The PDK used here is IHP SG13G2 with a modified .lib file: the timing, capacitance and power values were changed, while the .lef, .gds and wire RC files are unchanged. All results below are for the modified .lib, and differ from what the original PDK gives.

[src/rtl/dvs_pkg.sv]
// Shared types for the DVS event dispatcher: FSM state, event and FIFO entry layouts.
// The struct field widths describe the default build (9-bit coordinates, 16-bit timestamp).
package dvs_pkg;

  localparam int unsigned XY_BITS = 9;
  localparam int unsigned TS_BITS = 16;

  typedef enum logic [1:0] {
    IDLE      = 2'd0,
    ISSUE     = 2'd1,
    WAIT_DONE = 2'd2
  } disp_state_e;

  typedef struct packed {
    logic [XY_BITS-1:0] x;
    logic [XY_BITS-1:0] y;
    logic               pol;
  } event_t;

  typedef struct packed {
    event_t             evt;
    logic [TS_BITS-1:0] ts;
  } fifo_entry_t;

  function automatic logic [15:0] sat_inc16(input logic [15:0] v);
    return (v == 16'hFFFF) ? v : v + 16'd1;
  endfunction

endpackage

[src/rtl/dvs_event_fifo.sv]
// Synchronous FIFO with full/empty flags; DEPTH must be a power of two so the
// pointers wrap naturally. Pushes while full and pops while empty are ignored.
module dvs_event_fifo
  import dvs_pkg::*;
#(
  parameter int unsigned DEPTH  = 8,
  parameter int unsigned DATA_W = 32
) (
  input  logic              clk,
  input  logic              rst,
  input  logic              push,
  input  logic              pop,
  input  logic [DATA_W-1:0] wdata,
  output logic [DATA_W-1:0] rdata,
  output logic              full,
  output logic              empty
);

  localparam int unsigned PTR_W = (DEPTH > 1) ? $clog2(DEPTH) : 1;
  localparam int unsigned CNT_W = PTR_W + 1;

  logic [DATA_W-1:0] mem_q [DEPTH];
  logic [PTR_W-1:0]  wr_ptr_q, wr_ptr_d;
  logic [PTR_W-1:0]  rd_ptr_q, rd_ptr_d;
  logic [CNT_W-1:0]  count_q, count_d;
  logic              push_ok_s;
  logic              pop_ok_s;

  assign full      = (count_q == CNT_W'(DEPTH));
  assign empty     = (count_q == {CNT_W{1'b0}});
  assign push_ok_s = push & ~full;
  assign pop_ok_s  = pop & ~empty;
  assign rdata     = mem_q[rd_ptr_q];

  always_comb begin
    wr_ptr_d = wr_ptr_q;
    rd_ptr_d = rd_ptr_q;
    count_d  = count_q;
    if (push_ok_s) begin
      wr_ptr_d = wr_ptr_q + PTR_W'(1);
    end else begin
      wr_ptr_d = wr_ptr_q;
    end
    if (pop_ok_s) begin
      rd_ptr_d = rd_ptr_q + PTR_W'(1);
    end else begin
      rd_ptr_d = rd_ptr_q;
    end
    case ({push_ok_s, pop_ok_s})
      2'b10:   count_d = count_q + CNT_W'(1);
      2'b01:   count_d = count_q - CNT_W'(1);
      default: count_d = count_q;
    endcase
  end

  always_ff @(posedge clk) begin
    if (rst) begin
      wr_ptr_q <= {PTR_W{1'b0}};
      rd_ptr_q <= {PTR_W{1'b0}};
      count_q  <= {CNT_W{1'b0}};
    end else begin
      wr_ptr_q <= wr_ptr_d;
      rd_ptr_q <= rd_ptr_d;
      count_q  <= count_d;
    end
  end

  // Storage is not reset; occupancy alone decides what is valid.
  always_ff @(posedge clk) begin
    if (push_ok_s) begin
      mem_q[wr_ptr_q] <= wdata;
    end
  end

endmodule

[src/rtl/dvs_event_dispatcher.sv]
// Timestamps raw DVS events, buffers them and issues them one at a time with a done handshake.
// Optional range filter: define DVS_EVENT_RANGE_FILTER_EN to drop out-of-array events and expose drop_cnt.
module dvs_event_dispatcher
  import dvs_pkg::*;
#(
  parameter int unsigned CAVIAR_X_Y_BITS = 9,
  parameter int unsigned TIMESTAMP_BITS  = 16,
  parameter int unsigned DVS_WIDTH       = 346,
  parameter int unsigned DVS_HEIGHT      = 260,
  parameter int unsigned FIFO_DEPTH      = 8,
  parameter int unsigned TICK_DIV        = 4,
  parameter int unsigned DONE_TIMEOUT    = 64
) (
  input  logic                         clk,
  input  logic                         rst,
  input  logic [2*CAVIAR_X_Y_BITS:0]   evt_in,
  input  logic                         evt_in_vld,
  output logic                         evt_in_rdy,
  output logic [2*CAVIAR_X_Y_BITS:0]   cavier_in,
  output logic                         cavier_in_vld,
  output logic [TIMESTAMP_BITS-1:0]    current_timestamp,
  output logic                         current_timestamp_vld,
  input  logic                         done,
  output logic                         busy,
  output logic                         timeout_err
`ifdef DVS_EVENT_RANGE_FILTER_EN
  ,
  output logic [15:0]                  drop_cnt
`endif
);

  localparam int unsigned EVT_W   = 2 * CAVIAR_X_Y_BITS + 1;
  localparam int unsigned ENTRY_W = EVT_W + TIMESTAMP_BITS;
  localparam int unsigned PRESC_W = (TICK_DIV > 1) ? $clog2(TICK_DIV) : 1;
  localparam int unsigned WAIT_W  = (DONE_TIMEOUT > 1) ? $clog2(DONE_TIMEOUT) : 1;

  disp_state_e               state_q, state_d;
  logic [WAIT_W-1:0]         wait_q, wait_d;
  logic [PRESC_W-1:0]        presc_q, presc_d;
  logic [TIMESTAMP_BITS-1:0] ts_now_q, ts_now_d;
  logic [EVT_W-1:0]          evt_out_q, evt_out_d;
  logic [TIMESTAMP_BITS-1:0] ts_out_q, ts_out_d;
  logic                      vld_q, vld_d;
  logic                      terr_q, terr_d;

  logic                      push_s;
  logic                      store_s;
  logic                      pop_s;
  logic                      fifo_full_s;
  logic                      fifo_empty_s;
  logic [ENTRY_W-1:0]        fifo_rdata_s;

  // Ready is forced high during reset so upstream never sees a stale full flag.
  assign evt_in_rdy = rst | ~fifo_full_s;
  assign push_s     = evt_in_vld & evt_in_rdy & ~rst;

`ifdef DVS_EVENT_RANGE_FILTER_EN
  logic [CAVIAR_X_Y_BITS-1:0] x_s;
  logic [CAVIAR_X_Y_BITS-1:0] y_s;
  logic                       in_range_s;
  logic [15:0]                drop_q, drop_d;

  assign x_s        = evt_in[EVT_W-1 -: CAVIAR_X_Y_BITS];
  assign y_s        = evt_in[CAVIAR_X_Y_BITS:1];
  assign in_range_s = (32'(x_s) < DVS_WIDTH) && (32'(y_s) < DVS_HEIGHT);
  assign store_s    = push_s & in_range_s;
  assign drop_cnt   = drop_q;

  always_comb begin
    drop_d = drop_q;
    if (push_s && !in_range_s) begin
      drop_d = sat_inc16(drop_q);
    end else begin
      drop_d = drop_q;
    end
  end

  always_ff @(posedge clk) begin
    if (rst) begin
      drop_q <= 16'd0;
    end else begin
      drop_q <= drop_d;
    end
  end
`else
  assign store_s = push_s;
`endif

  dvs_event_fifo #(
    .DEPTH  (FIFO_DEPTH),
    .DATA_W (ENTRY_W)
  ) u_fifo (
    .clk   (clk),
    .rst   (rst),
    .push  (store_s),
    .pop   (pop_s),
    .wdata ({evt_in, ts_now_q}),
    .rdata (fifo_rdata_s),
    .full  (fifo_full_s),
    .empty (fifo_empty_s)
  );

  always_comb begin
    presc_d  = presc_q + PRESC_W'(1);
    ts_now_d = ts_now_q;
    if (presc_q == PRESC_W'(TICK_DIV - 1)) begin
      presc_d  = {PRESC_W{1'b0}};
      ts_now_d = ts_now_q + TIMESTAMP_BITS'(1);
    end else begin
      ts_now_d = ts_now_q;
    end
  end

  always_comb begin
    state_d   = state_q;
    wait_d    = wait_q;
    evt_out_d = evt_out_q;
    ts_out_d  = ts_out_q;
    vld_d     = 1'b0;
    terr_d    = terr_q;
    pop_s     = 1'b0;
    case (state_q)
      IDLE: begin
        if (!fifo_empty_s) begin
          pop_s     = 1'b1;
          evt_out_d = fifo_rdata_s[ENTRY_W-1 -: EVT_W];
          ts_out_d  = fifo_rdata_s[TIMESTAMP_BITS-1:0];
          vld_d     = 1'b1;
          state_d   = ISSUE;
        end else begin
          state_d = IDLE;
        end
      end
      ISSUE: begin
        wait_d  = {WAIT_W{1'b0}};
        state_d = WAIT_DONE;
      end
      WAIT_DONE: begin
        if (done) begin
          state_d = IDLE;
        end else if (wait_q == WAIT_W'(DONE_TIMEOUT - 1)) begin
          terr_d  = 1'b1;
          state_d = IDLE;
        end else begin
          wait_d = wait_q + WAIT_W'(1);
        end
      end
      default: state_d = IDLE;
    endcase
  end

  always_ff @(posedge clk) begin
    if (rst) begin
      state_q   <= IDLE;
      wait_q    <= {WAIT_W{1'b0}};
      presc_q   <= {PRESC_W{1'b0}};
      ts_now_q  <= {TIMESTAMP_BITS{1'b0}};
      evt_out_q <= {EVT_W{1'b0}};
      ts_out_q  <= {TIMESTAMP_BITS{1'b0}};
      vld_q     <= 1'b0;
      terr_q    <= 1'b0;
    end else begin
      state_q   <= state_d;
      wait_q    <= wait_d;
      presc_q   <= presc_d;
      ts_now_q  <= ts_now_d;
      evt_out_q <= evt_out_d;
      ts_out_q  <= ts_out_d;
      vld_q     <= vld_d;
      terr_q    <= terr_d;
    end
  end

  assign cavier_in             = evt_out_q;
  assign current_timestamp     = ts_out_q;
  assign cavier_in_vld         = vld_q;
  assign current_timestamp_vld = vld_q;
  assign timeout_err           = terr_q;
  assign busy                  = (state_q != IDLE);

endmodule

[config.mk]
export PLATFORM = ihp-sg13g2
export DESIGN_NAME = dvs_event_dispatcher
export DESIGN_NICKNAME = d
export VERILOG_FILES = /design/src/rtl/dvs_pkg.sv /design/src/rtl/dvs_event_fifo.sv /design/src/rtl/dvs_event_dispatcher.sv
export SDC_FILE = /design/constraint.sdc
export NUM_CORES = 1
export LEC_CHECK = 0
export BUFFER_PORTS_ARGS = -buffer_cell sg13g2_buf_2
export CAP_MARGIN = 20
export CORE_MARGIN = 22
export CORE_UTILIZATION = 55
export CTS_CLUSTER_DIAMETER = 50
export DETAILED_ROUTE_END_ITERATION = 8
export GPL_TIMING_DRIVEN = 0
export LIB_FILES = /design/modified/sg13g2_stdcell_typ_1p20V_25C.lib
export PLACE_DENSITY = 0.85
export SYNTH_ARGS = -nofsm -noshare
export SYNTH_HDL_FRONTEND = slang
export SYNTH_SLANG_ARGS = --single-unit
[constraint.sdc]
create_clock -name clk -period 1.5 [get_ports clk]
set_input_delay 0.375 -clock clk [delete_from_list [all_inputs] [get_ports clk]]
set_output_delay 0.375 -clock clk [all_outputs]
set_load 0.01 [all_outputs]
[ihp-sg13g2_excerpts/config.mk]
# Some lines of ihp-sg13g2/config.mk
# The design's config.mk overrides what is set with ?=.
export DONT_USE_CELLS += \
sg13g2_lgcp_1 \
sg13g2_sighold \
sg13g2_slgcp_1 \
sg13g2_dfrbp_2
export IO_PLACER_V ?= Metal2
export IO_PLACER_H ?= Metal3
export MIN_ROUTING_LAYER    ?= Metal2
export MAX_ROUTING_LAYER    ?= Metal5
[ihp-sg13g2_excerpts/tech.lef]
# Some lines of ihp-sg13g2/lef/sg13g2_tech.lef
LAYER Metal1
  TYPE ROUTING ;
  DIRECTION HORIZONTAL ;
  PITCH 0.42 ;
  WIDTH 0.16 ;
END Metal1
LAYER Metal2
  TYPE ROUTING ;
  DIRECTION VERTICAL ;
  PITCH 0.48 ;
  WIDTH 0.20 ;
END Metal2
LAYER Metal3
  TYPE ROUTING ;
  DIRECTION HORIZONTAL ;
  PITCH 0.42 ;
  WIDTH 0.20 ;
END Metal3
LAYER Metal4
  TYPE ROUTING ;
  DIRECTION VERTICAL ;
  PITCH 0.48 ;
  WIDTH 0.20 ;
END Metal4
LAYER Metal5
  TYPE ROUTING ;
  DIRECTION HORIZONTAL ;
  PITCH 0.42 ;
  WIDTH 0.20 ;
END Metal5
# Some lines of ihp-sg13g2/lef/sg13g2_stdcell.lef
SITE CoreSite
  CLASS CORE ;
  SIZE 0.48 BY 3.78 ;
END CoreSite
[ihp-sg13g2_excerpts/setRC.tcl]
# Some lines of ihp-sg13g2/setRC.tcl
# Resistance in kohm and capacitance in pF, per um of wire. Final timing uses extracted values instead.
set_layer_rc -layer Metal2 -resistance 2.53519E-03 -capacitance 1.69121E-04
set_layer_rc -layer Metal3 -resistance 1.54329E-03 -capacitance 1.82832E-04
set_layer_rc -layer Metal4 -resistance 6.31424E-04 -capacitance 1.66454E-04
set_layer_rc -layer Metal5 -resistance 6.84051E-04 -capacitance 8.57431E-05
set_wire_rc -signal -resistance 2.07259E-03 -capacitance 1.73072E-04
set_wire_rc -clock -resistance 2.48603E-03 -capacitance 1.44812E-04
[ihp-sg13g2_excerpts/modified/cells.lib]
/* modified .lib: these are not the original PDK's values */
/* Excerpt of the modified library that the flow read. Cells: for some kinds of gate, the type with
   the most total area after synthesis of run 1. Some cells of the worst setup path after synthesis
   of run 1 are included. Delay tables are given for some arcs of that path, cut to the rows and
   columns near its slews and loads. Where several tables fit an arc's edges, the slowest sets its
   delay; tables that set no delay on this path are left out. The other tables are samples, cut to
   their first index points. Everything else is left out. */
/* /design/modified/sg13g2_stdcell_typ_1p20V_25C.lib (modified) */
library (sg13g2_stdcell_typ_1p20V_25C) {
  delay_model : table_lookup;
  capacitive_load_unit (1,pf);
  leakage_power_unit : "1pW";
  time_unit : "1ns";
  voltage_unit : "1V";
  nom_voltage : 1.2;
  power_lut_template (POWER_7x7ds1) {
    variable_1 : input_transition_time;
    variable_2 : total_output_net_capacitance;
  }
  lu_table_template (TIMING_DELAY_7x7ds1) {
    variable_1 : input_net_transition;
    variable_2 : total_output_net_capacitance;
  }
  power_lut_template (passive_POWER_7x1ds1) {
    variable_1 : input_transition_time;
  }
  cell (sg13g2_a21o_1) {
    area : 12.7008;
    pin (X) {
      direction : "output";
      function : "((A1*A2)+B1)";
      max_capacitance : 0.3;
      timing () {
        related_pin : "B1";
        timing_sense : positive_unate;
        timing_type : combinational;
        when : "(A1 * !A2)";
        cell_fall (TIMING_DELAY_7x7ds1) {
          index_1 ("0.0186, 0.0966");
          index_2 ("0.001, 0.0234");
          values ( \
            "0.113577, 0.194989", \
            "0.154413, 0.236294" \
          );
        }
      }
    }
    pin (A1) {
      direction : "input";
      capacitance : 0.00288063;
      rise_capacitance : 0.00287258;
      fall_capacitance : 0.0028887;
    }
    pin (A2) {
      direction : "input";
      capacitance : 0.00297578;
      rise_capacitance : 0.00302247;
      fall_capacitance : 0.00292908;
    }
    pin (B1) {
      direction : "input";
      capacitance : 0.00278953;
      rise_capacitance : 0.00285772;
      fall_capacitance : 0.00272135;
    }
  }
  cell (sg13g2_a21oi_1) {
    area : 9.072;
    cell_leakage_power : 114.477;
    pin (Y) {
      direction : "output";
      function : "!((A1*A2)+B1)";
      max_capacitance : 0.3;
    }
    pin (A1) {
      direction : "input";
      capacitance : 0.00319476;
      rise_capacitance : 0.00316508;
      fall_capacitance : 0.00322444;
    }
    pin (A2) {
      direction : "input";
      capacitance : 0.00323246;
      rise_capacitance : 0.00328157;
      fall_capacitance : 0.00318335;
    }
    pin (B1) {
      direction : "input";
      capacitance : 0.00305099;
      rise_capacitance : 0.00312573;
      fall_capacitance : 0.00297626;
    }
  }
  cell (sg13g2_and3_1) {
    area : 12.7008;
    cell_leakage_power : 159.862;
    pin (X) {
      direction : "output";
      function : "(A*B*C)";
      max_capacitance : 0.3;
      timing () {
        related_pin : "A";
        timing_sense : positive_unate;
        timing_type : combinational;
        cell_rise (TIMING_DELAY_7x7ds1) {
          index_1 ("0.0186, 0.0966, 0.174");
          index_2 ("0.001, 0.0234");
          values ( \
            "0.109678, 0.20192", \
            "0.148474, 0.241338", \
            "0.176716, 0.271452" \
          );
        }
      }
    }
    pin (A) {
      direction : "input";
      capacitance : 0.00230751;
      rise_capacitance : 0.00230103;
      fall_capacitance : 0.00231398;
    }
    pin (B) {
      direction : "input";
      capacitance : 0.00228811;
      rise_capacitance : 0.00232644;
      fall_capacitance : 0.00224978;
    }
    pin (C) {
      direction : "input";
      capacitance : 0.00229546;
      rise_capacitance : 0.00234472;
      fall_capacitance : 0.0022462;
    }
  }
  cell (sg13g2_buf_1) {
    area : 7.2576;
    cell_leakage_power : 95.9758;
    pin (X) {
      direction : "output";
      function : "A";
      max_capacitance : 0.3;
    }
    pin (A) {
      direction : "input";
      capacitance : 0.00237656;
      rise_capacitance : 0.00240737;
      fall_capacitance : 0.00234575;
    }
  }
  cell (sg13g2_buf_4) {
    area : 14.5152;
    pin (X) {
      direction : "output";
      function : "A";
      max_capacitance : 1.2;
      timing () {
        related_pin : "A";
        timing_sense : positive_unate;
        timing_type : combinational;
        cell_fall (TIMING_DELAY_7x7ds1) {
          index_1 ("0.0186, 0.0966, 0.174");
          index_2 ("0.001, 0.0936, 0.156");
          values ( \
            "0.0537024, 0.108916, 0.139371", \
            "0.0858668, 0.141947, 0.172537", \
            "0.107091, 0.164966, 0.195529" \
          );
        }
      }
    }
    pin (A) {
      direction : "input";
      capacitance : 0.00388726;
      rise_capacitance : 0.00405216;
      fall_capacitance : 0.00372237;
    }
  }
  cell (sg13g2_buf_8) {
    area : 23.5872;
    pin (X) {
      direction : "output";
      function : "A";
      max_capacitance : 2.4;
      timing () {
        related_pin : "A";
        timing_sense : positive_unate;
        timing_type : combinational;
        cell_fall (TIMING_DELAY_7x7ds1) {
          index_1 ("0.0186, 0.0966, 0.174");
          index_2 ("0.001, 0.1872");
          values ( \
            "0.0542151, 0.110582", \
            "0.0861703, 0.143578", \
            "0.107446, 0.166714" \
          );
        }
      }
    }
    pin (A) {
      direction : "input";
      capacitance : 0.00899407;
      rise_capacitance : 0.00914429;
      fall_capacitance : 0.00884386;
    }
  }
  cell (sg13g2_dfrbpq_1) {
    area : 48.9888;
    cell_leakage_power : 362.466;
    pin (Q) {
      direction : "output";
      function : "IQ";
      max_capacitance : 0.3;
      timing () {
        related_pin : "CLK";
        timing_sense : non_unate;
        timing_type : rising_edge;
        cell_rise (TIMING_DELAY_7x7ds1) {
          index_1 ("0.0186, 0.0966");
          index_2 ("0.001, 0.0234");
          values ( \
            "0.12505, 0.177245", \
            "0.155106, 0.207762" \
          );
        }
      }
    }
    pin (CLK) {
      direction : "input";
      capacitance : 0.00249271;
      rise_capacitance : 0.00267242;
      fall_capacitance : 0.00228306;
      internal_power () {
        rise_power (passive_POWER_7x1ds1) {
          index_1 ("0.0186, 0.0966");
          values ( \
            "0.010384, 0.0100209" \
          );
        }
      }
    }
    pin (D) {
      direction : "input";
      capacitance : 0.00127766;
      rise_capacitance : 0.00126858;
      fall_capacitance : 0.00128675;
    }
    pin (RESET_B) {
      direction : "input";
      capacitance : 0.00457799;
      rise_capacitance : 0.00458693;
      fall_capacitance : 0.00457054;
    }
    ff (IQ,IQN) {
      clear : "RESET_B'";
      clocked_on : "CLK";
      next_state : "D";
    }
  }
  cell (sg13g2_inv_1) {
    area : 5.4432;
    cell_leakage_power : 44.1022;
    pin (Y) {
      direction : "output";
      function : "!(A)";
      max_capacitance : 0.3;
      timing () {
        related_pin : "A";
        timing_sense : negative_unate;
        timing_type : combinational;
        cell_rise (TIMING_DELAY_7x7ds1) {
          index_1 ("0.0186, 0.0966, 0.174");
          index_2 ("0.001, 0.0234");
          values ( \
            "0.0246776, 0.101876", \
            "0.0478001, 0.152855", \
            "0.0593512, 0.193236" \
          );
        }
      }
    }
    pin (A) {
      direction : "input";
      capacitance : 0.00260938;
      rise_capacitance : 0.00265647;
      fall_capacitance : 0.0025623;
    }
  }
  cell (sg13g2_mux2_1) {
    area : 18.144;
    cell_leakage_power : 206.925;
    pin (X) {
      direction : "output";
      function : "(!S*A0)+(S*A1)";
      max_capacitance : 0.3;
      timing () {
        related_pin : "S";
        timing_sense : negative_unate;
        timing_type : combinational;
        when : "(A0 * !A1)";
        cell_rise (TIMING_DELAY_7x7ds1) {
          index_1 ("0.0186, 0.0966");
          index_2 ("0.001, 0.0234");
          values ( \
            "0.127118, 0.203284", \
            "0.163749, 0.24003" \
          );
        }
      }
      internal_power () {
        related_pin : "S";
        rise_power (POWER_7x7ds1) {
          index_1 ("0.0186, 0.0966, 0.174");
          index_2 ("0.001, 0.0234");
          values ( \
            "0.00689835, 0.0071876", \
            "0.00682893, 0.00710351", \
            "0.00680521, 0.00702599" \
          );
        }
      }
    }
    pin (A0) {
      direction : "input";
      capacitance : 0.00241908;
      rise_capacitance : 0.00245602;
      fall_capacitance : 0.00238213;
    }
    pin (A1) {
      direction : "input";
      capacitance : 0.00250961;
      rise_capacitance : 0.0025464;
      fall_capacitance : 0.00247282;
    }
    pin (S) {
      direction : "input";
      capacitance : 0.00439377;
      rise_capacitance : 0.00443403;
      fall_capacitance : 0.00435351;
    }
  }
  cell (sg13g2_nand2b_2) {
    area : 14.5152;
    pin (Y) {
      direction : "output";
      function : "!(!A_N*B)";
      max_capacitance : 0.6;
      timing () {
        related_pin : "A_N";
        timing_sense : positive_unate;
        timing_type : combinational;
        cell_fall (TIMING_DELAY_7x7ds1) {
          index_1 ("0.0186, 0.0966");
          index_2 ("0.001, 0.0468, 0.078");
          values ( \
            "0.0774765, 0.173174, 0.234576", \
            "0.112596, 0.208501, 0.269981" \
          );
        }
      }
    }
    pin (A_N) {
      direction : "input";
      capacitance : 0.00164976;
      rise_capacitance : 0.00167407;
      fall_capacitance : 0.00162546;
    }
    pin (B) {
      direction : "input";
      capacitance : 0.00421174;
      rise_capacitance : 0.00428129;
      fall_capacitance : 0.0041422;
    }
  }
  cell (sg13g2_nand4_1) {
    area : 10.8864;
    cell_leakage_power : 58.606;
    pin (Y) {
      direction : "output";
      function : "!(A*B*C*D)";
      max_capacitance : 0.3;
    }
    pin (A) {
      direction : "input";
      capacitance : 0.00215327;
      rise_capacitance : 0.00217685;
      fall_capacitance : 0.00212969;
    }
    pin (B) {
      direction : "input";
      capacitance : 0.00225775;
      rise_capacitance : 0.00233023;
      fall_capacitance : 0.00218527;
    }
    pin (C) {
      direction : "input";
      capacitance : 0.0022718;
      rise_capacitance : 0.00235381;
      fall_capacitance : 0.00218979;
    }
    pin (D) {
      direction : "input";
      capacitance : 0.00224951;
      rise_capacitance : 0.00234095;
      fall_capacitance : 0.00215806;
    }
  }
  cell (sg13g2_nor2_1) {
    area : 7.2576;
    cell_leakage_power : 42.291;
    pin (Y) {
      direction : "output";
      function : "!(A+B)";
      max_capacitance : 0.3;
      timing () {
        related_pin : "A";
        timing_sense : negative_unate;
        timing_type : combinational;
        cell_rise (TIMING_DELAY_7x7ds1) {
          index_1 ("0.0186, 0.0966, 0.174");
          index_2 ("0.001, 0.0234");
          values ( \
            "0.0415284, 0.171188", \
            "0.0649545, 0.202", \
            "0.0776833, 0.228884" \
          );
        }
      }
      internal_power () {
        related_pin : "B";
        rise_power (POWER_7x7ds1) {
          index_1 ("0.0186, 0.0966, 0.174");
          index_2 ("0.001, 0.0234");
          values ( \
            "0.00193233, 0.00229375", \
            "0.00186016, 0.00207464", \
            "0.00199346, 0.0020555" \
          );
        }
      }
    }
    pin (A) {
      direction : "input";
      capacitance : 0.00276702;
      rise_capacitance : 0.00274108;
      fall_capacitance : 0.00279295;
    }
    pin (B) {
      direction : "input";
      capacitance : 0.00265634;
      rise_capacitance : 0.00272342;
      fall_capacitance : 0.00258926;
    }
  }
  cell (sg13g2_o21ai_1) {
    area : 9.072;
    cell_leakage_power : 70.9184;
    pin (Y) {
      direction : "output";
      function : "!((A1+A2)*B1)";
      max_capacitance : 0.3;
      timing () {
        related_pin : "A1";
        timing_sense : negative_unate;
        timing_type : combinational;
        cell_rise (TIMING_DELAY_7x7ds1) {
          index_1 ("0.0186, 0.0966");
          index_2 ("0.001, 0.0234, 0.039");
          values ( \
            "0.0922413, 0.308605, 0.456758", \
            "0.131581, 0.353324, 0.501867" \
          );
        }
      }
    }
    pin (A1) {
      direction : "input";
      capacitance : 0.00252866;
      rise_capacitance : 0.00259813;
      fall_capacitance : 0.00245919;
    }
    pin (A2) {
      direction : "input";
      capacitance : 0.00250545;
      rise_capacitance : 0.00264566;
      fall_capacitance : 0.00236525;
    }
    pin (B1) {
      direction : "input";
      capacitance : 0.00240722;
      rise_capacitance : 0.00247472;
      fall_capacitance : 0.00233973;
    }
  }
  cell (sg13g2_or3_1) {
    area : 12.7008;
    cell_leakage_power : 114.608;
    pin (X) {
      direction : "output";
      function : "(A+B+C)";
      max_capacitance : 0.3;
      timing () {
        related_pin : "B";
        timing_sense : positive_unate;
        timing_type : combinational;
        cell_fall (TIMING_DELAY_7x7ds1) {
          index_1 ("0.0186, 0.0966");
          index_2 ("0.001, 0.0234");
          values ( \
            "0.176788, 0.28027", \
            "0.215655, 0.319507" \
          );
        }
      }
    }
    pin (A) {
      direction : "input";
      capacitance : 0.00277583;
      rise_capacitance : 0.00278715;
      fall_capacitance : 0.00276452;
    }
    pin (B) {
      direction : "input";
      capacitance : 0.00270456;
      rise_capacitance : 0.00274389;
      fall_capacitance : 0.00266524;
    }
    pin (C) {
      direction : "input";
      capacitance : 0.0025713;
      rise_capacitance : 0.00267435;
      fall_capacitance : 0.00246825;
    }
  }
  cell (sg13g2_tiehi) {
    area : 7.2576;
    cell_leakage_power : 56.3241;
    pin (L_HI) {
      direction : "output";
      function : "1";
    }
  }
  cell (sg13g2_xnor2_1) {
    area : 14.5152;
    cell_leakage_power : 163.604;
    pin (Y) {
      direction : "output";
      function : "!(A^B)";
      max_capacitance : 0.3;
      timing () {
        related_pin : "A";
        timing_sense : non_unate;
        timing_type : combinational;
        cell_rise (TIMING_DELAY_7x7ds1) {
          index_1 ("0.0186, 0.0966, 0.174");
          index_2 ("0.001, 0.0234");
          values ( \
            "0.0446048, 0.15286", \
            "0.067189, 0.179238", \
            "0.0812187, 0.202021" \
          );
        }
      }
    }
    pin (A) {
      direction : "input";
      capacitance : 0.00432878;
      rise_capacitance : 0.00435433;
      fall_capacitance : 0.00430322;
    }
    pin (B) {
      direction : "input";
      capacitance : 0.003918;
      rise_capacitance : 0.0039344;
      fall_capacitance : 0.0039016;
    }
  }
}
Results with the modified .lib:
Cells and area after synthesis of run 1, for the excerpt's cell types

Instances and area:

| cell type        | number | total area (sq um) |
|---|---|---|
| dfrbpq_1         | 353    | 17293.0 |
| mux2_1           | 285    | 5171.0 |
| nor2_1           | 69     | 500.8 |
| buf_1            | 68     | 493.5 |
| buf_8            | 15     | 353.8 |
| buf_4            | 23     | 333.8 |
| xnor2_1          | 18     | 261.3 |
| nand4_1          | 12     | 130.6 |
| a21oi_1          | 10     | 90.7 |
| inv_1            | 11     | 59.9 |
| o21ai_1          | 5      | 45.4 |
| and3_1           | 3      | 38.1 |
| or3_1            | 3      | 38.1 |
| nand2b_2         | 1      | 14.5 |
| a21o_1           | 1      | 12.7 |
| tiehi            | 1      | 7.3 |
| other types (20) | 264    | 4606.7 |
| all cells        | 1142   | 29451.3 |

Slew, load and delay along the worst setup path after synthesis of run 1

Ideal clock, no wire load.

Path type: in2reg
Input arrival: 0.3750 ns

Arc by arc:

| cell type | pins   | transitions | input transition (ns) | load (pF) | arc delay (ns) | output arrival (ns) |
|---|---|---|---|---|---|---|
| buf_8     | A->X   | fall->fall  | 0.0000                | 0.0140    | 0.0505         | 0.4255 |
| nand2b_2  | A_N->Y | fall->fall  | 0.0174                | 0.0086    | 0.0927         | 0.5183 |
| a21o_1    | B1->X  | fall->fall  | 0.0380                | 0.0037    | 0.1337         | 0.6519 |
| buf_4     | A->X   | fall->fall  | 0.0376                | 0.0281    | 0.0777         | 0.7297 |
| or3_1     | B->X   | fall->fall  | 0.0315                | 0.0037    | 0.1958         | 0.9255 |
| buf_4     | A->X   | fall->fall  | 0.0507                | 0.0393    | 0.0899         | 1.0154 |
| buf_8     | A->X   | fall->fall  | 0.0387                | 0.0424    | 0.0751         | 1.0904 |
| mux2_1    | S->X   | fall->rise  | 0.0274                | 0.0013    | 0.1322         | 1.2226 |

Arrival: 1.2226 ns
Required time: 1.4053 ns
Slack: 0.1827 ns

Results with the modified .lib:
==> results of run 1 <==
## cell usage after synthesis, drive strengths merged
| library cell | count |
|---|---|
| nor3 | 47 |
| dfrbpq | 353 |
| nand3b | 3 |
| xor2 | 3 |
| nand4 | 12 |
| and2 | 2 |
| a221oi | 1 |
| a21oi | 11 |
| xnor2 | 18 |
| a21o | 1 |
| nor2b | 42 |
| buf | 124 |
| or4 | 2 |
| nor4 | 49 |
| nand2 | 11 |
| or3 | 3 |
| nand3 | 6 |
| tiehi | 1 |
| o21ai | 5 |
| mux2 | 285 |
| nor2 | 70 |
| mux4 | 70 |
| or2 | 2 |
| and4 | 2 |
| a22oi | 1 |
| nand2b | 4 |
| inv | 11 |
| and3 | 3 |
## layout make-up
class                   count  share of cell area
multi-input cells         653               0.297
clock buffers              69              0.0794
clock inverters            12             0.00224
flip-flops and latches    353               0.475
repair buffers            136              0.0351
inverters                  11             0.00165
tie cells                 353              0.0704
plain buffers             124              0.0385
## timing repair
item | in CTS | in global routing
setup buffers | 2 | 6
pin swaps | 1 | 4
gates resized for setup | 44 | 42
endpoints found under the setup margin | 208 | 194
## layer usage
layer,vias up,share of wire,wire (µm)
Metal1,5253,-,-
Metal2,4950,0.55,31600
Metal3,222,0.42,24300
Metal4,3,0.026,1470
Metal5,-,0.00016,9
## metrics by stage
step | power (mW) | worst slack (ns) | TNS [ns]
final | 28.3 | 0.0633 | 0
after global routing | 29.0 | -0.00224 | -0.00224
after CTS | 28.2 | 0.00270 | 0
after detailed placement | 17.4 | -0.493 | -33.94
after global placement | 17.0 | 0.0593 | 0
after floorplan | 15.8 | 0.183 | 0
## report_power, final
part           switching (mW)  total [mW]  internal (mW)
clock                    2.90        10.7           7.81
sequential              0.329        13.5           13.2
combinational            2.02        4.03           2.01
## cell usage in the layout (no fill, tap or decap), drive strengths merged, types with 12 or more instances in the layout
| master | instances |
|---|---|
| inv | 23 |
| nand4 | 12 |
| nor3 | 47 |
| nor2 | 70 |
| tiehi | 353 |
| mux2 | 285 |
| nor4 | 49 |
| xnor2 | 18 |
| nor2b | 42 |
| buf | 329 |
| dfrbpq | 353 |
| mux4 | 70 |
## worst paths after layout
| check | startpoint | endpoint | slack [ns] |
|---|---|---|---|
| setup / recovery | rst | evt_in_rdy | 0.06 |
| hold / removal | rst | cavier_in_vld | 0.24 |
| setup reg to reg | u_fifo.count_q[1] | u_fifo.mem_q[2][9] | 0.08 |
| hold reg to reg | cavier_in[4] | cavier_in[4] | 0.26 |
## sequential cells by signal, indices dropped and copies added, names as in the netlist
signal and cells:
cavier_in 19, cavier_in_vld 1, current_timestamp 16, presc_q 2, state_q 2, timeout_err 1
ts_now_q 16, u_fifo.count_q 4, u_fifo.mem_q 280, u_fifo.rd_ptr_q 3, u_fifo.wr_ptr_q 3, wait_q 6
## cells by family (layout without fill, tap and decap cells)
kind of cell | count (synthesis) | in the layout | share of synthesized area
buffers and inverters | 135 | 352 | 0.0477
xor gates and xnor gates | 21 | 21 | 0.0103
muxes | 355 | 355 | 0.266
and+or+nand+nor | 258 | 258 | 0.0820
AOI/OAI and AO/OA | 19 | 19 | 0.00641
other | 1 | 353 | 0.000246
DFF | 353 | 353 | 0.587
## critical path, delay by kind of cell
family,cells,cell delay (ns)
AND/OR/NAND/NOR,1,0.08
buffers and inverters,6,0.62
==> impl_metrics.yaml, run 1 <==
status:
  outcome: "completed"
die:
  coreArea_um2: 53200
  ioPinCount: 63
  dieArea_um2: 75800
  start_util: 0.553
  taps: 0
  num_rows: 61
  die_y_um: 275
  dieWidth_um: 275
placed_design:
  dp.cells: 1622
  place_area_um2: 33000
  hpwl_mm: 41.3
  gp_congestion: 0.497
  port_buffers: 42
clock_tree:
  cts_htree_levels: 3
  cts_buffers: 58
  cts.clk_slew.worst_paths_ns: 0.02
  cts_sinks: 353
  root_buffer: "buf_8"
  clock_latency_ns: 0.29
  postCtsHoldBufs: 0
  cts_buffer_depth: 3
  cts_tree: "built"
global_routing:
  grt_overflow: 0
  gr-usage-all-layers: 0.0977
  grt_use_metal4: 0.000227
  grt_max_degree: 9
  top_usage_layer: "Metal2"
  grt_pass1_vias: 11000
  grtUsagemetal2: 0.254
  antenna_found_initial: 0
  grt_pass1_wl_mm: 85.4
  metal3_usage: 0.148
critical_path:
  crit_path_max_fanout: 8
  reg2regPathDepth: 10
  worst_path_max_delay_cell: "buf_1"
  cp_cell_sequence: "buf_8, buf_1, buf_2, buf_1, buf_4, nand3b_1, buf_2"
  cpPeakStageDelay_ns: 0.14
  cp.required_ns: 1.12
  crit_path_end_kind: "primary output"
  cp.arrival_ns: 1.06
  crit_path_start_kind: "input port"
  crit_type: "input port to primary output"
drt:
  vias: 10400
  drc: 0
  dr.pass1.iters: 5
  wirelength_mm: 57.5
  via_per_inst: 6.09
  ant_nets: 0
  drt_iter0_markers: 573
  wl_per_cell_um: 33.6
timing:
  maxSlewHeadroom: 0.852
  tightest_slew_ns: 0.371
  hold_ws_ns: 0.235
  finClkSkew_ns: 0.0128
  period_share: 0.958
  slew_violations: 0
  min_period_ns: 1.44
  finalSetupViolCount: 0
  fmax_ghz: 0.696
  hold_violations: 0
  drv_fanout: 0
yosys:
  yosys-top-cells-area: "dfrbpq_1 (59%), mux2_1 (18%), mux4_1 (9.1%), nor2_1 (1.7%), buf_1 (1.7%)"
  netlist.area_leader.share: 0.587
  netlist-cell-type-count: 36
  ys_ff_latch: 353
  avgSynthCellArea_um2: 25.8
  syn_inst: 1142
  synth_seq_area_share: 0.587
  yosys.area.top_type: "dfrbpq_1"
  yosysWarningCount: 1
  syn-cell-area_um2: 29500
power:
  power_density_nw_per_um2: 777
  ir_worst_vdd_mv: 14.0
  leakagePower_nw: 1220
worst_hold_path:
  min_path_cells: 2
  hold_path_class: "input port to flip-flop"
job:
  drv_cap: 0
cells_and_area:
  num_antenna_cells: 0
  utilization: 0.683
  nets: 1713
  final_cells: 1711
  syn_to_final_growth_pct: 23.5
  multi_input_area_um2: 10800
  final_cell_area_um2: 36400
  drive_above_1_share: 0.139
  regArea_um2: 17300
  fill_cells: 2143
No activity file was read; power rests on OpenSTA's default activity.
==> run 2: changes to the inputs <==
- ABC_AREA: default -> 1
Results with the modified .lib:
==> impl_metrics.yaml, run 2 <==
status:
  outcome: "complete, but fails checks"
  violations: "setup timing"
die:
  coreArea_um2: 52300
  num_rows: 60
  die_y_um: 275
  ioPinCount: 63
  dieArea_um2: 75400
  dieWidth_um: 275
  start_util: 0.560
  taps: 0
clock_tree:
  root_buffer: "buf_8"
  postCtsHoldBufs: 0
  cts_buffers: 60
  cts_tree: "built"
  cts_sinks: 353
  cts_buffer_depth: 3
  clock_latency_ns: 0.29
  cts_htree_levels: 3
  cts.clk_slew.worst_paths_ns: 0.02
cells_and_area:
  final_cells: 2439
  nets: 2436
  regMostFlops: "u_fifo.mem_q"
  syn_to_final_growth_pct: 26.2
  num_antenna_cells: 0
  final_cell_mix: "nand2_1 (461), dfrbpq_1 (353), tiehi (353)"
  drive_above_1_share: 0.126
  mostFrequentLayoutCell: "nand2_1"
  largest_reg_flops: 280
timing:
  hold_violations: 0
  finalSetupViolCount: 2
  fmax_ghz: 0.665
  drv_fanout: 0
  min_period_ns: 1.50
  period_share: 1.00
  setup_ws_ns: -0.00429
  tightest_slew_ns: 0.277
  finClkSkew_ns: 0.00737
  slew_violations: 0
  maxSlewHeadroom: 0.890
global_routing:
  grt_pass1_vias: 14700
  grt_overflow: 0
  gr-usage-all-layers: 0.135
  grt_pass1_wl_mm: 116
  antenna_found_initial: 0
  grt_max_degree: 9
placed_design:
  dp.cells: 2347
  hpwl_mm: 59.1
  gp_congestion: 0.490
  pre_cts_slack_ns: -0.563
  port_buffers: 61
power:
  power_density_nw_per_um2: 826
  ir_worst_vdd_mv: 24.4
  leakagePower_nw: 1080
yosys:
  post-synth-top-count-cell: "nand2_1"
  yosysWarningCount: 1
  ys.flop_type: "dfrbpq_1"
  yosys-top-cells-area: "dfrbpq_1 (59%), nand2_1 (11%), o21ai_1 (9.7%), buf_1 (2.7%), inv_1 (2.5%)"
  syn_inst: 1812
  synth_seq_area_share: 0.591
  netlist-cell-type-count: 25
  netlist.area_leader.share: 0.591
  ys_ff_latch: 353
  yosys.area.top_type: "dfrbpq_1"
  synthTopCellsByCount: "nand2_1 (461), dfrbpq_1 (353), o21ai_1 (312), inv_1 (134), buf_1 (107)"
  syn-cell-area_um2: 29300
  avgSynthCellArea_um2: 16.1
critical_path:
  crit_path_start_kind: "flip-flop"
  crit_path_max_fanout: 8
  crit_type: "flip-flop to flip-flop"
  cp.arrival_ns: 1.69
  cp.required_ns: 1.69
  crit_path_end_kind: "flip-flop"
drt:
  wirelength_mm: 80.0
  dr.pass1.iters: 5
  ant_nets: 0
  wl_per_cell_um: 32.8
  via_per_inst: 6.33
  drt_iter0_markers: 1572
  drc: 0
  vias: 15400
job:
  drv_cap: 0
worst_hold_path:
  hold_path_class: "flip-flop to flip-flop"
run 2: path summary, 6_finish.rpt:
kind	from	to	slack, ns	depth (start not counted)
worst max register to register	u_fifo.rd_ptr_q[1]	cavier_in[8]	-0.004	12
worst min register to register	presc_q[0]	presc_q[0]	0.22	1
worst max-delay path	u_fifo.rd_ptr_q[1]	cavier_in[8]	-0.004	12
worst min-delay path	presc_q[0]	presc_q[0]	0.22	1
run 2: logic make-up (layout without fill, tap and decap cells):
group / Yosys count / in the layout / synth area share
flip-flops: 353 / 353 / 0.591
buffers and inverters: 267 / 542 / 0.0595
AND/OR/NAND/NOR: 785 / 785 / 0.216
other: 1 / 353 / 0.000248
AO/OA/AOI/OAI: 406 / 406 / 0.133
run 2: power breakdown:
group / internal (mW) / total [mW] / switching (mW)
registers: 13.4 / 13.8 / 0.348
clock network: 7.84 / 10.8 / 2.99
logic: 2.44 / 5.87 / 3.42
run 2: repair_timing:
| action | CTS | global route |
|---|---|---|
| setup buffers | 1 | 4 |
| pin swaps | 7 | 21 |
| resized for setup | 88 | 97 |
| endpoints found under the setup margin | 303 | 304 |
| gates cloned | 0 | 0 |
run 2: critical path, cell delays in order, from the launching register on:
cell and delay (ns):
dfrbpq_1 0.15, buf_1 0.12, nand2_1 0.07, inv_1 0.05, buf_1 0.11, buf_8 0.09
buf_1 0.16, buf_4 0.17, nand2_1 0.07, nand4_1 0.06, nand3_1 0.14, a21o_1 0.17
inv_1 0.04
run 2: cell type report:
cell class | count | area (µm²)
Fill cell | 2247 | 15400
Clock inverter | 18 | 131
Tie cell | 353 | 2560
Sequential cell | 353 | 17300
Multi-Input combinational cell | 1191 | 10200
Buffer | 129 | 1050
Inverter | 137 | 773
Clock buffer | 70 | 2890
Timing Repair Buffer | 188 | 1970
run 2: layer usage:
metal   routed length (µm)  global-route usage  up-vias
Metal3               33500               0.206     1170
Metal1                   -                   -     7129
Metal5                 905             0.00465        -
Metal4                9760              0.0188       72
Metal2               35800               0.323     7056
run 2: metrics by stage:
step / cell area (µm²) / setup TNS (ns) / power (mW) / util / hold slack (ns)
final: 36900 / -0.00684 / 30.5 / 0.706 / 0.219
after global routing: 36900 / -1.66 / 31.3 / 0.706 / 0.227
after CTS: 36500 / 0 / 30.0 / 0.699 / 0.222
after detailed placement: 33200 / -137.79 / 18.9 / 0.636 / 0.216
after global placement: 32400 / -62.27 / 18.3 / 0.619 / 0.210
after floorplan: 31800 / 0 / 16.5 / - / 0.201
==> run 3: changes to the inputs <==
- SETUP_SLACK_MARGIN: default -> 0.02
Results with the modified .lib:
==> impl_metrics.yaml, run 3 (same netlist as run 2, synthesis figures left out) <==
timing:
  finClkSkew_ns: 0.00695
  period_share: 1.02
  setup_ws_ns: -0.0285
  fmax_ghz: 0.654
  tightest_slew_ns: 0.282
  finalSetupViolCount: 2
  drv_fanout: 0
  maxSlewHeadroom: 0.887
  slew_violations: 0
  hold_ws_ns: 0.219
  hold_violations: 0
  min_period_ns: 1.53
  fin_tns_setup_ns: -0.0559
critical_path:
  crit_path_end_kind: "flip-flop"
  cp.required_ns: 1.65
  crit_type: "flip-flop to flip-flop"
  crit_path_start_kind: "flip-flop"
  cp.arrival_ns: 1.68
  crit_path_max_fanout: 8
cells_and_area:
  final_cells: 2438
  largest_reg_flops: 280
  num_antenna_cells: 0
  nets: 2435
  final_cell_area_um2: 36900
  mostFrequentLayoutCell: "nand2_1"
  regMostFlops: "u_fifo.mem_q"
  utilization: 0.706
  syn_to_final_growth_pct: 26.2
  drive_above_1_share: 0.125
  final_cell_mix: "nand2_1 (461), dfrbpq_1 (353), tiehi (353)"
die:
  dieWidth_um: 275
  taps: 0
  start_util: 0.560
  die_y_um: 275
  ioPinCount: 63
  coreArea_um2: 52300
  num_rows: 60
  dieArea_um2: 75400
status:
  outcome: "complete, but fails checks"
  violations: "setup timing"
global_routing:
  gr-usage-all-layers: 0.135
  grt_pass1_wl_mm: 116
  grt_pass1_vias: 14800
  antenna_found_initial: 0
  grt_overflow: 0
  grt_max_degree: 9
worst_hold_path:
  hold_path_class: "flip-flop to flip-flop"
clock_tree:
  root_buffer: "buf_8"
  cts_htree_levels: 3
  cts_tree: "built"
  postCtsHoldBufs: 0
  cts.clk_slew.worst_paths_ns: 0.02
  clock_latency_ns: 0.29
  cts_buffer_depth: 3
  cts_sinks: 353
  cts_buffers: 60
placed_design:
  hpwl_mm: 59.1
  port_buffers: 61
  place_area_um2: 33200
  dp.cells: 2347
  pre_cts_slack_ns: -0.563
  gp_congestion: 0.490
drt:
  wl_per_cell_um: 33.1
  drc: 0
  vias: 15500
  ant_nets: 0
  dr.pass1.iters: 5
  wirelength_mm: 80.8
  drt_iter0_markers: 1542
  via_per_inst: 6.35
power:
  leakagePower_nw: 1080
  power_density_nw_per_um2: 827
  power_mw: 30.5
  ir_worst_vdd_mv: 22.0
job:
  drv_cap: 0
[run 3: critical path, stage by stage, from the launching register on]
cell and delay (ns):
dfrbpq_1 0.15, inv_1 0.07, nand3_1 0.06, nand2b_1 0.09
nand2_2 0.12, nor2_2 0.11, inv_1 0.09, nor2_2 0.10
nand2_1 0.09, buf_4 0.11, buf_2 0.09, buf_2 0.12
o21ai_1 0.19
[run 3: cell type report]
type                            instances  area (µm²)
Sequential cell                       353       17300
Fill cell                            2238       15300
Clock buffer                           70        2890
Clock inverter                         18         131
Inverter                              137         777
Multi-Input combinational cell       1191       10200
Tie cell                              353        2560
Timing Repair Buffer                  189        1980
Buffer                                127        1050
[run 3: power by group]
part	total, mW	switching, mW	internal, mW
clock network	10.8	3.00	7.84
logic	5.90	3.43	2.47
registers	13.8	0.358	13.4
[run 3: path summary, 6_finish.rpt]
path | start | end | slack (ns) | depth (start not counted)
worst max register to register | u_fifo.count_q[1] | u_fifo.mem_q[3][21] | -0.03 | 12
worst max-delay path | u_fifo.count_q[1] | u_fifo.mem_q[3][21] | -0.03 | 12
worst min-delay path | presc_q[0] | presc_q[0] | 0.22 | 1
worst min register to register | presc_q[0] | presc_q[0] | 0.22 | 1
[run 3: metal layers]
layer | wire, µm | track usage
Metal3 | 33500 | 0.205
Metal5 | 1200 | 0.00474
Metal4 | 9880 | 0.0208
Metal2 | 36300 | 0.322
[run 3: timing repair]
action                     4_1_cts  5_1_grt
setup endpoints to repair      306      303
resized for setup              110       72
pin swaps                       11       20
setup buffers                    1        5
